==> src/rtl/data_bus_master_arbiter_if.sv <==
// Bus bundle for the two-master data bus arbiter.
//
// Carries both master-side request/response channels (m0 = core LSU, m1 = debug/DMA)
// and the single downstream request stream toward the address decoder and slaves.
//
// Modports:
//   arbiter : the arbiter itself (consumes master requests, drives the slave side)
//   master  : the two requesting masters (drive mN_req/payload, observe gnt/rvalid)
//   slave   : the decoder/slave side (observes s_req/payload, drives s_gnt/s_rvalid)
interface data_bus_master_arbiter_if;
  logic        m0_req;
  logic        m0_we;
  logic [3:0]  m0_be;
  logic [31:0] m0_addr;
  logic [31:0] m0_wdata;
  logic        m0_gnt;
  logic        m0_rvalid;
  logic [31:0] m0_rdata;
  logic        m0_err;

  logic        m1_req;
  logic        m1_we;
  logic [3:0]  m1_be;
  logic [31:0] m1_addr;
  logic [31:0] m1_wdata;
  logic        m1_gnt;
  logic        m1_rvalid;
  logic [31:0] m1_rdata;
  logic        m1_err;

  logic        s_req;
  logic        s_we;
  logic [3:0]  s_be;
  logic [31:0] s_addr;
  logic [31:0] s_wdata;
  logic        s_gnt;
  logic        s_rvalid;
  logic [31:0] s_rdata;

  modport arbiter (
    input  m0_req, m0_we, m0_be, m0_addr, m0_wdata,
    input  m1_req, m1_we, m1_be, m1_addr, m1_wdata,
    input  s_gnt, s_rvalid, s_rdata,
    output m0_gnt, m0_rvalid, m0_rdata, m0_err,
    output m1_gnt, m1_rvalid, m1_rdata, m1_err,
    output s_req, s_we, s_be, s_addr, s_wdata
  );

  modport master (
    output m0_req, m0_we, m0_be, m0_addr, m0_wdata,
    output m1_req, m1_we, m1_be, m1_addr, m1_wdata,
    input  m0_gnt, m0_rvalid, m0_rdata, m0_err,
    input  m1_gnt, m1_rvalid, m1_rdata, m1_err
  );

  modport slave (
    input  s_req, s_we, s_be, s_addr, s_wdata,
    output s_gnt, s_rvalid, s_rdata
  );
endinterface

==> src/rtl/data_bus_master_arbiter.sv <==
// Two-master data bus arbiter.
//
// Shares the SoC data bus between the core load/store unit (master 0) and the
// debug/DMA port (master 1). At most one transaction is outstanding; each response is
// routed back to the master that was granted. A response watchdog returns an error
// response RESP_TIMEOUT cycles after the grant if the slave never answers.
//
// Ports:
//   clk   : system clock
//   rst_n : asynchronous active-low reset
//   bus   : data_bus_master_arbiter_if.arbiter (m0_*, m1_* master channels, s_* bus side)
//
// Parameters:
//   RESP_TIMEOUT : cycles from grant to watchdog error response, 1..255
//
// Configuration macro:
//   DATA_BUS_ARB_ROUND_ROBIN_EN : when defined, contention is resolved round-robin
//                                 (the master that did not own the last grant wins);
//                                 otherwise master 0 has fixed priority.
module data_bus_master_arbiter #(
  parameter int unsigned RESP_TIMEOUT = 255
) (
  input logic                          clk,
  input logic                          rst_n,
  data_bus_master_arbiter_if.arbiter   bus
);

  typedef enum logic [0:0] {StIdle, StBusy} state_e;

  localparam logic [7:0] TimerLast = 8'(RESP_TIMEOUT - 1);

  state_e     state_q, state_d;
  logic       owner_q, owner_d;
  logic       last_owner_q, last_owner_d;
  logic [7:0] timer_q, timer_d;

  logic any_req;
  logic winner;

  // Arbitration decision, only meaningful while idle.
  always_comb begin
    any_req = bus.m0_req | bus.m1_req;
    winner  = 1'b0;
`ifdef DATA_BUS_ARB_ROUND_ROBIN_EN
    if (bus.m0_req && bus.m1_req) begin
      winner = ~last_owner_q;
    end else begin
      winner = bus.m1_req;
    end
`else
    winner = ~bus.m0_req & bus.m1_req;
`endif
  end

  always_comb begin
    state_d      = state_q;
    owner_d      = owner_q;
    last_owner_d = last_owner_q;
    timer_d      = timer_q;

    bus.s_req     = 1'b0;
    bus.s_we      = 1'b0;
    bus.s_be      = 4'h0;
    bus.s_addr    = 32'h0;
    bus.s_wdata   = 32'h0;
    bus.m0_gnt    = 1'b0;
    bus.m1_gnt    = 1'b0;
    bus.m0_rvalid = 1'b0;
    bus.m0_rdata  = 32'h0;
    bus.m0_err    = 1'b0;
    bus.m1_rvalid = 1'b0;
    bus.m1_rdata  = 32'h0;
    bus.m1_err    = 1'b0;

    // Outputs are held at zero for the whole time reset is asserted.
    if (rst_n) begin
      unique case (state_q)
        StIdle: begin
          // A late s_rvalid here belongs to a timed-out transaction and is dropped.
          if (any_req) begin
            bus.s_req   = 1'b1;
            bus.s_we    = winner ? bus.m1_we    : bus.m0_we;
            bus.s_be    = winner ? bus.m1_be    : bus.m0_be;
            bus.s_addr  = winner ? bus.m1_addr  : bus.m0_addr;
            bus.s_wdata = winner ? bus.m1_wdata : bus.m0_wdata;
            if (bus.s_gnt) begin
              bus.m0_gnt   = ~winner;
              bus.m1_gnt   = winner;
              owner_d      = winner;
              last_owner_d = winner;
              timer_d      = 8'h0;
              state_d      = StBusy;
            end
          end
        end

        StBusy: begin
          timer_d = timer_q + 8'd1;
          // A real response beats the watchdog when both land in the same cycle.
          if (bus.s_rvalid) begin
            bus.m0_rvalid = ~owner_q;
            bus.m1_rvalid = owner_q;
            bus.m0_rdata  = owner_q ? 32'h0 : bus.s_rdata;
            bus.m1_rdata  = owner_q ? bus.s_rdata : 32'h0;
            state_d       = StIdle;
          end else if (timer_q == TimerLast) begin
            bus.m0_rvalid = ~owner_q;
            bus.m1_rvalid = owner_q;
            bus.m0_err    = ~owner_q;
            bus.m1_err    = owner_q;
            state_d       = StIdle;
          end
        end
      endcase
    end
  end

  always_ff @(posedge clk or negedge rst_n) begin
    if (!rst_n) begin
      state_q      <= StIdle;
      owner_q      <= 1'b0;
      last_owner_q <= 1'b1;
      timer_q      <= 8'h0;
    end else begin
      state_q      <= state_d;
      owner_q      <= owner_d;
      last_owner_q <= last_owner_d;
      timer_q      <= timer_d;
    end
  end

endmodule

==> src/flat_wrapper.sv <==
// flat-port wrapper written by rule: the top's interface ports become plain ports
module data_bus_master_arbiter_flat 
#(
  parameter int unsigned RESP_TIMEOUT = 255
)
  (clk, rst_n, bus_m0_req, bus_m0_we, bus_m0_be, bus_m0_addr, bus_m0_wdata, bus_m1_req, bus_m1_we, bus_m1_be, bus_m1_addr, bus_m1_wdata, bus_s_gnt, bus_s_rvalid, bus_s_rdata, bus_m0_gnt, bus_m0_rvalid, bus_m0_rdata, bus_m0_err, bus_m1_gnt, bus_m1_rvalid, bus_m1_rdata, bus_m1_err, bus_s_req, bus_s_we, bus_s_be, bus_s_addr, bus_s_wdata);
  data_bus_master_arbiter_if bus_i ();
  input logic clk;
  input logic rst_n;
  input wire logic [$bits(bus_i.m0_req)-1:0] bus_m0_req;
  input wire logic [$bits(bus_i.m0_we)-1:0] bus_m0_we;
  input wire logic [$bits(bus_i.m0_be)-1:0] bus_m0_be;
  input wire logic [$bits(bus_i.m0_addr)-1:0] bus_m0_addr;
  input wire logic [$bits(bus_i.m0_wdata)-1:0] bus_m0_wdata;
  input wire logic [$bits(bus_i.m1_req)-1:0] bus_m1_req;
  input wire logic [$bits(bus_i.m1_we)-1:0] bus_m1_we;
  input wire logic [$bits(bus_i.m1_be)-1:0] bus_m1_be;
  input wire logic [$bits(bus_i.m1_addr)-1:0] bus_m1_addr;
  input wire logic [$bits(bus_i.m1_wdata)-1:0] bus_m1_wdata;
  input wire logic [$bits(bus_i.s_gnt)-1:0] bus_s_gnt;
  input wire logic [$bits(bus_i.s_rvalid)-1:0] bus_s_rvalid;
  input wire logic [$bits(bus_i.s_rdata)-1:0] bus_s_rdata;
  output wire logic [$bits(bus_i.m0_gnt)-1:0] bus_m0_gnt;
  output wire logic [$bits(bus_i.m0_rvalid)-1:0] bus_m0_rvalid;
  output wire logic [$bits(bus_i.m0_rdata)-1:0] bus_m0_rdata;
  output wire logic [$bits(bus_i.m0_err)-1:0] bus_m0_err;
  output wire logic [$bits(bus_i.m1_gnt)-1:0] bus_m1_gnt;
  output wire logic [$bits(bus_i.m1_rvalid)-1:0] bus_m1_rvalid;
  output wire logic [$bits(bus_i.m1_rdata)-1:0] bus_m1_rdata;
  output wire logic [$bits(bus_i.m1_err)-1:0] bus_m1_err;
  output wire logic [$bits(bus_i.s_req)-1:0] bus_s_req;
  output wire logic [$bits(bus_i.s_we)-1:0] bus_s_we;
  output wire logic [$bits(bus_i.s_be)-1:0] bus_s_be;
  output wire logic [$bits(bus_i.s_addr)-1:0] bus_s_addr;
  output wire logic [$bits(bus_i.s_wdata)-1:0] bus_s_wdata;
  assign bus_i.m0_req = bus_m0_req;
  assign bus_i.m0_we = bus_m0_we;
  assign bus_i.m0_be = bus_m0_be;
  assign bus_i.m0_addr = bus_m0_addr;
  assign bus_i.m0_wdata = bus_m0_wdata;
  assign bus_i.m1_req = bus_m1_req;
  assign bus_i.m1_we = bus_m1_we;
  assign bus_i.m1_be = bus_m1_be;
  assign bus_i.m1_addr = bus_m1_addr;
  assign bus_i.m1_wdata = bus_m1_wdata;
  assign bus_i.s_gnt = bus_s_gnt;
  assign bus_i.s_rvalid = bus_s_rvalid;
  assign bus_i.s_rdata = bus_s_rdata;
  assign bus_m0_gnt = bus_i.m0_gnt;
  assign bus_m0_rvalid = bus_i.m0_rvalid;
  assign bus_m0_rdata = bus_i.m0_rdata;
  assign bus_m0_err = bus_i.m0_err;
  assign bus_m1_gnt = bus_i.m1_gnt;
  assign bus_m1_rvalid = bus_i.m1_rvalid;
  assign bus_m1_rdata = bus_i.m1_rdata;
  assign bus_m1_err = bus_i.m1_err;
  assign bus_s_req = bus_i.s_req;
  assign bus_s_we = bus_i.s_we;
  assign bus_s_be = bus_i.s_be;
  assign bus_s_addr = bus_i.s_addr;
  assign bus_s_wdata = bus_i.s_wdata;
  data_bus_master_arbiter #(.RESP_TIMEOUT(RESP_TIMEOUT)) u_core (.clk(clk), .rst_n(rst_n), .bus(bus_i));
endmodule
==> config.mk <==
export PLATFORM = ihp-sg13g2
export DESIGN_NAME = data_bus_master_arbiter_flat
export DESIGN_NICKNAME = d
export VERILOG_FILES = /design/src/rtl/data_bus_master_arbiter_if.sv /design/src/rtl/data_bus_master_arbiter.sv /design/src/flat_wrapper.sv
export SDC_FILE = /design/constraint.sdc
export NUM_CORES = 1
export LEC_CHECK = 0
export ABC_AREA = 1
export BUFFER_PORTS_ARGS = -buffer_cell sg13g2_buf_4
export CORE_MARGIN = 20
export CORE_UTILIZATION = 37
export DETAILED_ROUTE_END_ITERATION = 6
export PLACE_DENSITY = 0.9
export SLEW_MARGIN = 5
export SYNTH_ARGS = -nofsm -noshare
export SYNTH_HDL_FRONTEND = slang
export SYNTH_SLANG_ARGS = --single-unit
export TNS_END_PERCENT = 1
==> constraint.sdc <==
create_clock -name clk -period 2.8 [get_ports clk]
set_clock_uncertainty 0.2 [all_clocks]
set_input_delay 0.42 -clock clk [delete_from_list [all_inputs] [get_ports clk]]
set_output_delay 0.42 -clock clk [all_outputs]
set_load 0.05 [all_outputs]
==> flow_summary.ini, run 1 <==
[status]
status = finished, final reports clean

[global_routing]
grt-ovfl-total = 0
track_usage_pct = 16.02
grt_max_degree = 9
grt_pass1_wl_um = 32370
grt_pass1_vias = 3838
antenna_found_initial = 0

[critical_path]
critical_path_class = in2out
crit_slowest_cell = buf_1
crit_top_cell = buf_1
cp-end-kind = primary output
worst_path_largest_cell_delay_ps = 180
worstPathCellList = buf_4, buf_1, inv_1, nor2_1, inv_1, buf_1, buf_1, buf_1, nor2_1, buf_4
worst_ep_arrival_time_ps = 1690
cp_max_fo = 8
rrSetupSlack_ps = 1540
startpoint = rst_n
timing.rr.start = u_core.state_q$_DFFE_PN0P_
start_kind = input port
worstPathRequired_ps = 2180

[yosys]
syn-cell-area_mm2 = 0.003513
syn_inst = 358
avgSynthCellArea_um2 = 9.812
ys.flop_type = dfrbpq_1
ys_seq_elements = 10
synth_nets = 534
ys.warnings.count = 1
ys_seq_area_share_pct = 13.96
ys_types = 23

[cts]
clockBufferDepth = 2
clock_latency_ps = 170
holdBufCountCts = 0
cts_inserted_buffers = 3
cts_root_buf = buf_4
cts_tree = built
postCtsSetupRepairBufs = 0
h-tree-depth = 1
cts-resized-gates = 0
path_clk_slew_ps = 40
cts_sinks = 10

[cells_and_area]
final_nets = 872
diodes = 0
multiInputGateArea_mm2 = 0.002400
area.sequential_um2 = 489.9
fin_area_mm2 = 0.008141
area_growth_pct = 131.8
fill_cells = 321
layout-drive-gt1-share_pct = 47.26

[timing]
finalCriticalPeriod_ps = 2309
fin_ws_ps = 490.7
setup-tns-final_ps = 0
maxSlewViolCount = 0
period_share_pct = 82.47
max-slew-margin-rel_pct = 92.41
rsz0062_at_grt = false
fmax_mhz = 433.0
setup_viol = 0
finalHoldViolCount = 0
drv_fanout = 0
tightest_slew_ps = 190.3

[placed_design]
dp_slack_ps = 543.3
port_buffers = 315
placed_area_mm2 = 0.008098
dp_hpwl_um = 21010
routabilityCongestion = 0.7379

[die]
start_util_pct = 38.34
die_area_mm2 = 0.01889
pin_count = 316
dieWidth_um = 137.4
coreArea_mm2 = 0.009163
die_height_um = 137.4
rows = 25
well_tap_count = 0

[routing]
drt_iter0_drc = 449
viasPerCell = 5.667
dr.pass1.iters = 5
drtAntennaViolNets = 0
route.vias.total = 3933
routed_wl_um = 22900
drc = 0
avgRoutedWirePerCell_um = 32.99

[job]
maxCapViolations = 0

[min_path]
min_from = u_core.timer_q[1]$_DFFE_PN0P_
holdCritPathClass = reg2reg

[pwr]
leakage_nw = 172.4
power_density_mw_per_mm2 = 120.6
max-vdd-ir-drop_v = 0.004927
## per-stage QoR
stage / hold slack [ps] / power [mW] / util [%] / instances
after floorplan: 70.48 / 0.6048 / - / 358
after global placement: 80.44 / 0.8867 / 88.38 / 691
after detailed placement: 83.63 / 0.9059 / 88.38 / 691
after CTS: 94.26 / 0.9769 / 88.85 / 694
after global routing: 125.8 / 1.025 / 88.85 / 694
final: 95.37 / 0.9820 / 88.85 / 694
## layout make-up
class / instances / share of cell area (%)
multi-input cells: 269 / 29.49
flip-flops and latches: 10 / 6.017
inverters: 42 / 2.897
repair buffers: 370 / 61.07
clock buffers: 3 / 0.5349
## cell usage in the layout (no fill, tap or decap), drive strengths merged
cell	instances
a22oi	69
nor3	67
dfrbpq	10
buf	373
inv	42
and2	1
and3	1
a21oi	9
a21o	1
o21ai	1
nor2	87
nand3	3
nand2	25
nor2b	4
nand2b	1
## cells in the mapped netlist (2+ instances only)
library cell | instances | area, um2
buf_8 | 3 | 70.76
nand3_1 | 3 | 27.22
a21oi_1 | 9 | 81.65
nand2_1 | 24 | 174.2
buf_2 | 14 | 127.0
nor2_2 | 4 | 43.55
buf_1 | 14 | 101.6
a22oi_1 | 69 | 748.6
inv_1 | 40 | 217.7
nor2b_1 | 2 | 18.14
nor2b_2 | 2 | 25.40
dfrbpq_1 | 10 | 489.9
nor3_1 | 67 | 607.8
nor2_1 | 83 | 602.4
buf_4 | 6 | 87.09
## worst max-delay path, delay by kind of cell
family / cells / cell delay (ps)
buf+inv: 8 / 1070
simple gates: 2 / 210
## power breakdown
part	internal [mW]	switching (mW)	total, mW
clock network	0.0393	0.0320	0.0713
logic	0.277	0.382	0.659
registers	0.235	0.0166	0.252
## per-layer routing
metal	track usage [%]	wire (um)	share of wire, %
Metal2	39.36	10790	47
Metal3	25.35	10590	46
Metal4	1.202	1512	6.6
Metal5	0	0	0
## registers in the layout, indices dropped and copies added (netlist names)
register / flops
u_core.timer_q: 8
u_core.owner_q: 1
u_core.state_q: 1
## cell families (layout without fill, tap and decap cells)
group / Yosys count / count (layout) / share of synthesized area (%)
simple gates: 189 / 189 / 44.04
compound gates: 80 / 80 / 24.27
buf+inv: 79 / 415 / 17.73
flops: 10 / 10 / 13.96
## worst paths after layout
check	endpoint	depth (start not counted)
min	u_core.timer_q[1]$_DFFE_PN0P_	2
min in group asynchronous	u_core.state_q$_DFFE_PN0P_	1
max reg2reg	u_core.timer_q[4]$_DFFE_PN0P_	8
max in group asynchronous	u_core.timer_q[2]$_DFFE_PN0P_	2
min reg2reg	u_core.timer_q[1]$_DFFE_PN0P_	2
max	bus_s_addr[8]	10
Power figures use the tool's default switching activity.
==> run 2, diff against run 1 <==
--- a/config.mk
+++ b/config.mk
@@ -5,12 +5,12 @@
 export SDC_FILE = /design/constraint.sdc
 export NUM_CORES = 1
 export LEC_CHECK = 0
-export ABC_AREA = 1
+export ABC_AREA = 0
 export BUFFER_PORTS_ARGS = -buffer_cell sg13g2_buf_4
 export CORE_MARGIN = 20
-export CORE_UTILIZATION = 37
+export CORE_UTILIZATION = 30
 export DETAILED_ROUTE_END_ITERATION = 6
-export PLACE_DENSITY = 0.9
+export PLACE_DENSITY = 0.79
 export SLEW_MARGIN = 5
 export SYNTH_ARGS = -nofsm -noshare
 export SYNTH_HDL_FRONTEND = slang
==> constraint.sdc (replaced) <==
create_clock -name clk -period 1.9 [get_ports clk]
set_clock_uncertainty 0.2 [all_clocks]
set_input_delay 0.285 -clock clk [delete_from_list [all_inputs] [get_ports clk]]
set_output_delay 0.285 -clock clk [all_outputs]
set_load 0.05 [all_outputs]
==> flow_summary.ini, run 2 <==
[critical_path]
rrSetupSlack_ps = 420
critical_path_class = reg2out
worstPathRequired_ps = 1410
ff2ff_path_depth = 6
worst_ep_arrival_time_ps = 1310
start_kind = register
r2r_end = u_core.timer_q[7]$_DFFE_PN0P_
crit_slowest_cell = dfrbpq_1
worstPathCellList = and2_2, nand2_2, nor2_2, buf_8, buf_1, and2_1, buf_4
cp_max_fo = 8
worst_path_largest_cell_delay_ps = 260
cp-end-kind = primary output
timing.rr.start = u_core.state_q$_DFFE_PN0P_

[global_routing]
track_usage_pct = 13.16
grt_pass1_wl_um = 29480
grt-ovfl-total = 0
grt_pass1_vias = 3413
grt_max_degree = 9
antenna_found_initial = 0

[yosys]
avgSynthCellArea_um2 = 10.82
ys.flop_type = dfrbpq_1
syn-cell-area_mm2 = 0.003342
synth_most_common_cell = nor2_1
synth_top_area_share_pct = 22.42
syn_inst = 309
ys_seq_area_share_pct = 14.67
ys_seq_elements = 10
yosys.area.top_type = a22oi_1
ys.warnings.count = 1
synth_area_leaders = a22oi_1 (22%), and2_1 (18%), nor2_1 (17%)
synth_nets = 485
synthTopCellsByCount = nor2_1 (78), a22oi_1 (69), and2_1 (67)
ys_types = 29

[timing]
tightest_slew_ps = 236.1
finalHoldViolCount = 0
setup_viol = 0
finalCriticalPeriod_ps = 1794
setup-tns-final_ps = 0
period_share_pct = 94.41
timing.hold.ws_ps = 109.1
maxSlewViolCount = 0
fin_ws_ps = 106.2
fmax_mhz = 557.5
max-slew-margin-rel_pct = 90.58
rsz0062_at_grt = false
drv_fanout = 0

[routing]
drc = 0
routed_wl_um = 21710
drt_iter0_drc = 218
drtAntennaViolNets = 0
dr.pass1.iters = 4
avgRoutedWirePerCell_um = 33.65
route.vias.total = 3460
viasPerCell = 5.364

[cells_and_area]
fin_area_mm2 = 0.007978
fin_cells = 645
diodes = 0
reg_top3 = u_core.timer_q: 8 flops, u_core.owner_q: 1 flops, u_core.state_q: 1 flops
largest_reg_flops = 8
fill_cells = 527
final_nets = 823
layout_common_cells = buf_4 (320), nor2_1 (78), a22oi_1 (69)
top_register = u_core.timer_q
area_growth_pct = 138.7
final_common_cell = buf_4
layout-drive-gt1-share_pct = 51.47

[placed_design]
placed_area_mm2 = 0.007934
dp_hpwl_um = 19950
port_buffers = 315
dp.cells = 642
routabilityCongestion = 0.6788
dp_slack_ps = 178.4

[cts]
clock_latency_ps = 170
cts_root_buf = buf_4
cts_tree = built
postCtsSetupRepairBufs = 0
path_clk_slew_ps = 40
holdBufCountCts = 0
clockBufferDepth = 2
cts_sinks = 10
h-tree-depth = 1
cts-resized-gates = 0
cts_inserted_buffers = 3

[die]
coreArea_mm2 = 0.01073
start_util_pct = 31.15
well_tap_count = 0
rows = 27
die_height_um = 145.6
die_area_mm2 = 0.02118
pin_count = 316
dieWidth_um = 145.6

[pwr]
power_density_mw_per_mm2 = 172.2
max-vdd-ir-drop_v = 0.002109
leakage_nw = 263.2

[job]
maxCapViolations = 0

[status]
status = finished, final reports clean

[min_path]
holdCritPathClass = in2async
[run 2: changes by cell type in the layout (fill, tap and decap cells not counted), sizes merged, moves of 4 or more]
cell / change
nand2: -18
nor3: -66
o21ai: +4
buf: -6
nor2: -7
and2: +67
inv: -35
a21oi: -4
[run 2: logic make-up after synthesis]
family                    synth area share (%)
DFF                                      14.67
AOI/OAI and AO/OA                        26.27
and+or+nand+nor                          44.71
muxes                                    1.684
xor gates and xnor gates                0.4346
buffers and inverters                    12.22
[run 2: critical path: cells and delay by family (launching register included)]
kind          cells  cell delay (ps)
buf+inv           3              390
flops             1              260
simple gates      4              500
[run 2: area by class of cell]
class,instances,area (um2),area share (%)
Multi-Input combinational cell,261,2444,30.63
Sequential cell,10,489.9,6.141
Timing Repair Buffer,364,4962,62.20
Clock buffer,3,43.55,0.5458
Inverter,7,38.10,0.4776
[run 2: worst max-delay path by stage]
stage	startpoint	end
floorplan	bus_m0_req	bus_s_addr[0]
global placement	bus_m1_req	bus_s_wdata[0]
detailed placement	bus_m0_req	bus_s_wdata[0]
CTS	u_core.state_q$_DFFE_PN0P_	bus_m1_rdata[23]
global route	u_core.state_q$_DFFE_PN0P_	bus_m1_rdata[30]
finish	u_core.state_q$_DFFE_PN0P_	bus_m1_rdata[22]
[run 2: routing by layer]
layer | up-vias | wire, um | track usage, %
Metal2 | 1580 | 9004 | 27.94
Metal5 | - | 24 | 0
Metal1 | 1753 | - | -
Metal3 | 123 | 11790 | 24.68
Metal4 | 4 | 887 | 0.3246
[run 2: power by group]
group	switching, mW	internal [mW]
clock	0.0437	0.0579
sequential	0.0379	0.349
combinational	0.480	0.406
total	0.561	0.813
[run 2: stage by stage]
step                power (mW)  utilization [%]
floorplan               0.8307                -
global placement         1.253            73.96
detailed placement       1.271            73.96
CTS                      1.373            74.36
global route             1.435            74.36
finish                   1.374            74.36
